<file path="config.mk">
export PLATFORM = ihp-sg13g2
export DESIGN_NAME = pkt_tx
export DESIGN_NICKNAME = d
export VERILOG_FILES = /design/src/rtl/pkt_tx.sv
export SDC_FILE = /design/constraint.sdc
export NUM_CORES = 1
export LEC_CHECK = 0
export CAP_MARGIN = 15
export CORE_UTILIZATION = 61
export CTS_CLUSTER_DIAMETER = 30
export DETAILED_ROUTE_END_ITERATION = 16
export DONT_BUFFER_PORTS = 1
export PLACE_DENSITY_LB_ADDON = 0.12
export SLEW_MARGIN = 0
export SYNTH_ARGS = -nofsm -noshare
export SYNTH_HDL_FRONTEND = slang
export SYNTH_SLANG_ARGS = --single-unit
export TNS_END_PERCENT = 30
</file>
<file path="constraint.sdc">
create_clock -name clk -period 1.7 [get_ports clk]
set_input_delay 0.085 -clock clk [delete_from_list [all_inputs] [get_ports clk]]
set_output_delay 0.085 -clock clk [all_outputs]
set_load 0.005 [all_outputs]
</file>
<file path="src/rtl/pkt_tx.sv">
// pkt_tx: packet transmitter that writes framed packets into the priority fifo.
// A command (length, priority) is accepted in IDLE. The block waits for fifo
// ready, emits a header word with wr_sop, then streams the payload words from
// the source with wr_eop on the last one. A fixed idle gap follows every packet.
module pkt_tx #(
    parameter int  data_width      = 16,
    parameter int  num_of_priority = 8,
    parameter int  max_len         = 32,
    parameter int  gap_cycles      = 2,
    localparam int PRI_W = (num_of_priority > 1) ? $clog2(num_of_priority) : 1,
    localparam int LEN_W = (max_len > 1) ? $clog2(max_len) : 1
) (
    input  logic                  clk,
    input  logic                  rst,
    input  logic                  cmd_vld,
    output logic                  cmd_rdy,
    input  logic [LEN_W-1:0]      cmd_len,
    input  logic [PRI_W-1:0]      cmd_pri,
    input  logic                  src_vld,
    output logic                  src_rdy,
    input  logic [data_width-1:0] src_data,
    input  logic                  ready,
    input  logic                  overflow,
    output logic                  wr_sop,
    output logic                  wr_eop,
    output logic                  wr_vld,
    output logic [data_width-1:0] wr_data,
    output logic                  busy,
    output logic                  err_ovf,
    output logic [15:0]           pkt_cnt
);

    localparam int GAP_W = (gap_cycles > 1) ? $clog2(gap_cycles) : 1;
    localparam logic [GAP_W-1:0] GAP_LAST = GAP_W'((gap_cycles > 0) ? gap_cycles - 1 : 0);

    typedef enum logic [2:0] {
        IDLE,
        WAIT_RDY,
        SOP,
        DATA,
        GAP
    } state_t;

    state_t                state, state_nxt;
    logic [LEN_W-1:0]      len_q, len_nxt;
    logic [PRI_W-1:0]      pri_q, pri_nxt;
    logic [LEN_W-1:0]      rem_q, rem_nxt;
    logic [GAP_W-1:0]      gap_q, gap_nxt;
    logic                  sop_nxt, eop_nxt, vld_nxt;
    logic [data_width-1:0] data_nxt;
    logic [data_width-1:0] header;
    logic                  err_ovf_nxt;
    logic [15:0]           pkt_cnt_nxt;

    // Handshake and status flags come straight from the state register.
    assign cmd_rdy = (state == IDLE);
    assign src_rdy = (state == DATA);
    assign busy    = (state != IDLE);

    // Header word: priority in the top bits, encoded length (words - 1) in the low bits.
    always_comb begin
        header                        = '0;
        header[data_width-1 -: PRI_W] = pri_q;
        header[LEN_W-1:0]             = len_q;
    end

    // Next-state and next-output logic for the framing FSM.
    always_comb begin
        // NOTE: every signal gets a default before the case so no path leaves one unassigned (no latches).
        state_nxt   = state;
        len_nxt     = len_q;
        pri_nxt     = pri_q;
        rem_nxt     = rem_q;
        gap_nxt     = gap_q;
        sop_nxt     = 1'b0;
        eop_nxt     = 1'b0;
        vld_nxt     = 1'b0;
        data_nxt    = wr_data;
        pkt_cnt_nxt = pkt_cnt;
        err_ovf_nxt = err_ovf | (overflow & (state != IDLE));

        case (state)
            IDLE: begin
                if (cmd_vld) begin
                    len_nxt   = cmd_len;
                    pri_nxt   = cmd_pri;
                    rem_nxt   = cmd_len;
                    state_nxt = WAIT_RDY;
                end
            end
            WAIT_RDY: begin
                // ready only gates the start of a packet; it is ignored once framing begins.
                if (ready) begin
                    sop_nxt   = 1'b1;
                    data_nxt  = header;
                    state_nxt = SOP;
                end
            end
            SOP: begin
                state_nxt = DATA;
            end
            DATA: begin
                if (src_vld) begin
                    vld_nxt  = 1'b1;
                    data_nxt = src_data;
                    if (rem_q == '0) begin
                        eop_nxt     = 1'b1;
                        pkt_cnt_nxt = pkt_cnt + 16'd1;
                        gap_nxt     = '0;
                        state_nxt   = (gap_cycles == 0) ? IDLE : GAP;
                    end else begin
                        rem_nxt = rem_q - LEN_W'(1);
                    end
                end
            end
            GAP: begin
                if (gap_q == GAP_LAST) begin
                    state_nxt = IDLE;
                end else begin
                    gap_nxt = gap_q + GAP_W'(1);
                end
            end
            default: begin
                state_nxt = IDLE;
            end
        endcase
    end

    // State, packet context and registered write-port outputs.
    always_ff @(posedge clk or posedge rst) begin
        if (rst) begin
            state   <= IDLE;
            len_q   <= '0;
            pri_q   <= '0;
            rem_q   <= '0;
            gap_q   <= '0;
            wr_sop  <= 1'b0;
            wr_eop  <= 1'b0;
            wr_vld  <= 1'b0;
            wr_data <= '0;
            err_ovf <= 1'b0;
            pkt_cnt <= '0;
        end else begin
            // NOTE: non-blocking assignments so every register updates from pre-edge values.
            state   <= state_nxt;
            len_q   <= len_nxt;
            pri_q   <= pri_nxt;
            rem_q   <= rem_nxt;
            gap_q   <= gap_nxt;
            wr_sop  <= sop_nxt;
            wr_eop  <= eop_nxt;
            wr_vld  <= vld_nxt;
            wr_data <= data_nxt;
            err_ovf <= err_ovf_nxt;
            pkt_cnt <= pkt_cnt_nxt;
        end
    end

endmodule

</file>
==> flow_summary.ini, run 1 <==
[setup_path]
arrival_ns = 1.55
rrSetupSlack_ns = 0.26
path_buf_inv = 1
cp_top_family = simple AND/OR/NAND/NOR gates
reg2reg_depth = 6
max_stage_delay_ns = 0.25
critPathRequiredTime_ns = 1.81
critPathCaptureType = register
cp_cell_sequence = nand3b_1 -> nor4_2 -> and3_1 -> buf_1 -> nand4_1 -> xnor2_1
rr_startpoint = state[1]
rr_endpoint = pkt_cnt[8]
cp_max_fo = 8
start_kind = register
crit_path_top_delay_cell = dfrbpq_1
crit_type = reg -> reg

[sta]
slew_headroom_pct = 90.03
maxSlewViolCount = 0
setup_tns_ns = 0
drv_fanout = 0
fin_crit_ns = 1.440
finalSetupViolCount = 0
fmaxAchievable_mhz = 694.6
worstMarginPinSlew_ns = 0.2500
min_period_over_period_pct = 84.69
rsz0062_at_grt = false
skew_ns = 0.002579
hold_viol = 0

[logic_synthesis]
synth_top_cell_by_area = dfrbpq_1
ys_top_cells_by_area = dfrbpq_1 (61%), mux2_1 (9.7%), xnor2_1 (4.7%)
synthCells = 208
synth_top_area_share_pct = 60.53
synthesis.area_mm2 = 0.004289
avgSynthCellArea_um2 = 20.62
ys_seq_elements = 53
synth_nets = 238
synthFlopType = dfrbpq_1
yosysSeqAreaShare_pct = 60.53
yosysUniqueCellTypes = 27
ys_warn_count = 1

[power]
power_density_mw_per_mm2 = 762.4
intPower_uw = 2838
p_seq_share_pct = 66.6
p_leak_uw = 0.1471
p_total_uw = 3655
switching_share_pct = 22.34
p_clk_share_pct = 12.2
p_switching_uw = 816.3
peakVddDrop_uv = 4117
p_comb_share_pct = 21.3

[finish]
antenna_cells = 0
drive_above_1_share_pct = 4.000
stdcell_count = 250
area_growth_syn_to_layout_pct = 11.76
fin_util_pct = 72.30
fin_nets = 279
nFillCells = 270

[floorplanning]
initial_utilization_pct = 64.70
core.rowCount = 21
die_w_um = 118.9
taps = 0
core_mm2 = 0.006630
dieArea_mm2 = 0.01413
io_pins = 69
die_y_um = 118.9

[global_route]
antenna_found_initial = 0
grt_pass1_wl_um = 11380
grt_max_degree = 9
gr-usage-all-layers_pct = 7.468
grt-ovfl-total = 0
grt_pass1_vias = 1712

[placed_design]
finalWeightedCongestion = 0.4875
dp.cells = 220
detailed_place_hpwl_um = 5721
io_buffers = 0

[worst_hold_path]
min_to = wr_eop
hold_depth = 2
hp-start = src_vld
min_path_type = in -> reg

[drt]
drtIter0Drc = 89
antenna_left = 0
wl_per_cell_um = 29.14
firstDrtPassIters = 4
vias = 1614
drt_wl_total_um = 7285
routed_via_density = 6.456
route.detailed.drc = 0

[outcome]
status = complete, no violations

[cts]
htree_levels = 3
path_clk_slew_ns = 0.05
clkLatencyLatePin_ns = 0.22
clkSinkCount = 53
cts_made_buffers = 9
cts_tree = built
root_buffer = buf_4
cts_setup_buffers = 0
cts_buffer_depth = 2

[flow_run]
drv_cap = 0
area by class of cell:
cell class | instances | area [um^2] | share of cell area, %
Clock inverter | 3 | 16.33 | 0.3407
Multi-Input combinational cell | 128 | 1508 | 31.45
Inverter | 19 | 103.4 | 2.157
Clock buffer | 9 | 130.6 | 2.725
Sequential cell | 53 | 2596 | 54.16
Timing Repair Buffer | 38 | 439.1 | 9.160
flip-flops by register name, summed over array words and instances, names as in the netlist:
name     cells
len_q        5
wr_vld       1
wr_data     16
gap_q        1
pkt_cnt     16
err_ovf      1
wr_sop       1
wr_eop       1
state        3
pri_q        3
rem_q        5
worst register-to-register path: stages (launching register included):
cell and delay, ns:
dfrbpq_1 0.25, nand3b_1 0.16, nor4_2 0.25, and3_1 0.22
buf_1 0.17, nand4_1 0.16, xnor2_1 0.12
routing by layer:
metal / track usage, % / vias to the layer above / routed length (um)
Metal4: 0 / 0 / 70
Metal5: 0 / - / 0
Metal3: 12.02 / 19 / 3154
Metal2: 18.64 / 752 / 4060
Metal1: - / 843 / -
power by group through the flow:
stage | Clock [uW] | Combinational (uW) | Sequential [uW]
after floorplan | 0 | 638 | 2380
after global placement | 0 | 729 | 2440
after detailed placement | 0 | 749 | 2460
after CTS | 460 | 780 | 2440
after global routing | 512 | 879 | 2470
final | 444 | 778 | 2430
worst max-delay path by stage:
stage / start / slack, ns / cells after the start / end
floorplan: state[1] / 0.38 / 7 / pkt_cnt[15]
global placement: state[1] / 0.31 / 6 / pkt_cnt[8]
detailed placement: state[1] / 0.26 / 6 / pkt_cnt[8]
CTS: state[1] / 0.25 / 6 / pkt_cnt[8]
global route: state[1] / 0.12 / 6 / pkt_cnt[8]
finish: state[1] / 0.26 / 6 / pkt_cnt[8]
layout by cell type (no fill, tap or decap), types with 4 or more instances in the layout:
cell type / count
a21o_1: 5
dlygate4sd3_1: 18
nand2_1: 9
nor2_1: 6
dfrbpq_1: 53
inv_1: 22
o21ai_1: 17
nand4_1: 6
xnor2_1: 14
buf_4: 9
a21oi_1: 6
nand3_1: 18
buf_1: 20
nor3_1: 4
mux2_1: 23
per-stage QoR:
step                      area (um^2)  worst slack [ns]  hold slack (ns)
after floorplan                  4289            0.3806           0.1838
after global placement           4353            0.3095           0.1889
after detailed placement         4353            0.2603           0.1924
after CTS                        4777            0.2543         0.006759
after global routing             4794            0.1168         0.001237
final                            4794            0.2603          0.01586
cells in the mapped netlist (2+ instances only):
| cell type | n |
|---|---|
| inv_1 | 19 |
| o21ai_1 | 17 |
| a21oi_1 | 6 |
| buf_1 | 6 |
| a22oi_1 | 2 |
| xor2_1 | 2 |
| a21o_1 | 5 |
| nand4_1 | 6 |
| and4_1 | 3 |
| mux2_1 | 23 |
| nand3_1 | 18 |
| nand2_1 | 9 |
| and2_1 | 3 |
| dfrbpq_1 | 53 |
| nor2_1 | 6 |
| xnor2_1 | 14 |
| nor3_1 | 4 |
| or2_1 | 3 |
kinds of logic after synthesis:
logic type                after synthesis  synth area share [%]
muxes                                  23                 9.729
DFF                                    53                 60.53
xor gates and xnor gates               16                 5.415
buffers and inverters                  27                 4.315
AOI/OAI and AO/OA                      31                 7.190
and+or+nand+nor                        58                 12.82
timing repair:
action	in CTS	in global routing
hold endpoints to repair	17	1
hold buffers	17	1
resized for setup	0	0
No activity file was read; power rests on OpenSTA's default activity.
==> run 2, diff against run 1 <==
--- a/config.mk
+++ b/config.mk
@@ -5,8 +5,9 @@
 export SDC_FILE = /design/constraint.sdc
 export NUM_CORES = 1
 export LEC_CHECK = 0
+export ABC_AREA = 1
 export CAP_MARGIN = 15
-export CORE_UTILIZATION = 61
+export CORE_UTILIZATION = 55
 export CTS_CLUSTER_DIAMETER = 30
 export DETAILED_ROUTE_END_ITERATION = 16
 export DONT_BUFFER_PORTS = 1
==> constraint.sdc (replaced) <==
create_clock -name clk -period 1.29 [get_ports clk]
set_input_delay 0.0645 -clock clk [delete_from_list [all_inputs] [get_ports clk]]
set_output_delay 0.0645 -clock clk [all_outputs]
set_load 0.005 [all_outputs]
==> flow_summary.ini, run 2 <==
[logic_synthesis]
ys_warn_count = 1
synth.top_cells.by_count = dfrbpq_1 (53), inv_1 (32), o21ai_1 (29), nand2_1 (24), nor2_1 (17)
synth_most_common_cell = dfrbpq_1
yosysSeqAreaShare_pct = 60.64
synthCells = 241
synth_top_cell_by_area = dfrbpq_1
yosysUniqueCellTypes = 24
ys_top_cells_by_area = dfrbpq_1 (61%), o21ai_1 (6.1%), inv_1 (4.1%)
synth_nets = 271
synthFlopType = dfrbpq_1
synthesis.area_mm2 = 0.004282
ys_seq_elements = 53
synth_top_area_share_pct = 60.64
avgSynthCellArea_um2 = 17.77

[outcome]
status = complete, no violations

[setup_path]
critPathCaptureType = register
arrival_ns = 1.32
cpMostUsedCell = nand2_1
critPathRequiredTime_ns = 1.39
cp_max_fo = 4
crit_path_top_delay_cell = dfrbpq_1
start_kind = register
max_stage_delay_ns = 0.22
cp_cell_sequence = inv_1 -> nor3_2 -> buf_2 -> nand2_1 -> nand2_1 -> nand2_1 -> inv_1 -> o21ai_1 -> o21ai_1
crit_type = reg -> reg

[floorplanning]
dieArea_mm2 = 0.01519
io_pins = 69
core.rowCount = 22
taps = 0
core_mm2 = 0.007305
die_w_um = 123.2
die_y_um = 123.2
initial_utilization_pct = 58.62

[sta]
drv_fanout = 0
fmaxAchievable_mhz = 824.6
rsz0062_at_grt = true
finalSetupViolCount = 0
maxSlewViolCount = 0
finalHoldWorstSlack_ns = 0.02362
worstMarginPinSlew_ns = 0.2535
min_period_over_period_pct = 94.01
setup_slack_ns = 0.07729
fin_crit_ns = 1.213
setup_tns_ns = 0
skew_ns = 0.006318
hold_viol = 0
slew_headroom_pct = 89.89

[placed_design]
detailed_place_hpwl_um = 5596
io_buffers = 0
place_ws_ns = 0.07203
dp.cells = 264
finalWeightedCongestion = 0.5074

[drt]
antenna_left = 0
route.detailed.drc = 0
routed_via_density = 5.664
firstDrtPassIters = 4
wl_per_cell_um = 24.48
drt_wl_total_um = 7222
vias = 1671
drtIter0Drc = 62

[global_route]
use_metal3_pct = 10.56
grt_pass1_vias = 1790
metal4_usage_pct = 0
gr-usage-all-layers_pct = 6.764
antenna_found_initial = 0
top_usage_layer = Metal2
grt_pass1_wl_um = 11440
use_metal2_pct = 17.36
grt-ovfl-total = 0
grt_max_degree = 9

[power]
p_leak_uw = 0.1763
peakVddDrop_uv = 7043
power_density_mw_per_mm2 = 938.6

[finish]
most-common-layout-cells = dfrbpq_1 (53), inv_1 (35), o21ai_1 (29), buf_1 (24), nand2_1 (23)
mostFrequentLayoutCell = dfrbpq_1
fin_nets = 324
nFillCells = 343
drive_above_1_share_pct = 9.153
stdcell_count = 295
antenna_cells = 0
top_regs = pkt_cnt (16), wr_data (16)
area_growth_syn_to_layout_pct = 15.13

[cts]
path_clk_slew_ns = 0.05
cts_tree = built
clkLatencyLatePin_ns = 0.23
clkSinkCount = 53
cts_buffer_depth = 2
htree_levels = 3
cts_made_buffers = 9
root_buffer = buf_4

[flow_run]
drv_cap = 0

[worst_hold_path]
min_path_type = in -> reg
[run 2: stage by stage]
step                area (um^2)  util (%)  power (uW)
floorplan                  4282         -        3746
global placement           4458     61.03        3998
detailed placement         4458     61.03        4019
CTS                        4915     67.29        4646
global route               4930     67.49        4879
finish                     4930     67.49        4627
[run 2: power by group]
part           switching [uW]  internal, uW
registers                 205          2880
clock network             333           264
logic                     531           418
[run 2: worst paths after layout]
path / start / to / slack (ns) / cells past startpoint
max in group asynchronous: rst / pkt_cnt[10] / 0.84 / 3
max reg2reg: state[1] / rem_q[1] / 0.08 / 9
min: src_data[3] / wr_data[3] / 0.02 / 3
min in group asynchronous: rst / wr_data[11] / 0.09 / 1
min reg2reg: len_q[3] / len_q[3] / 0.29 / 2
max: state[1] / rem_q[1] / 0.08 / 9
[run 2: repair_timing]
item                                    4_1_cts  5_1_grt
endpoints found under the hold margin        23        0
setup buffers                                 0        0
resized for setup                             0        7
hold buffers                                 19        0
endpoints found under the setup margin        0       17
[run 2: final cells by class]
class | instances | area, um^2 | share of cell area, %
clock buffers | 9 | 130.6 | 2.650
clock inverters | 3 | 16.33 | 0.3312
inverters | 34 | 192.3 | 3.901
multi-input cells | 146 | 1432 | 29.04
flip-flops and latches | 53 | 2596 | 52.67
repair buffers | 50 | 562.5 | 11.41
[run 2: cells by family (layout without fill, tap and decap cells)]
group,after synthesis,after routing,synth area share (%)
DFF,53,53,60.64
muxes,6,6,2.542
xor gates and xnor gates,13,13,4.407
AOI/OAI and AO/OA,46,46,9.914
buffers and inverters,42,96,6.017
and+or+nand+nor,81,81,16.48
[run 2: critical path: cells and delay by family, from the launching register on]
kind	cells	cell delay (ns)
compound gates	2	0.21
simple gates	4	0.35
buf+inv	3	0.29
flops	1	0.22
[run 2: routing by layer]
metal   wire length, um  share of wire (%)
Metal2             3868                 54
Metal3             3258                 45
Metal4               94                1.3
Metal5                0                  0
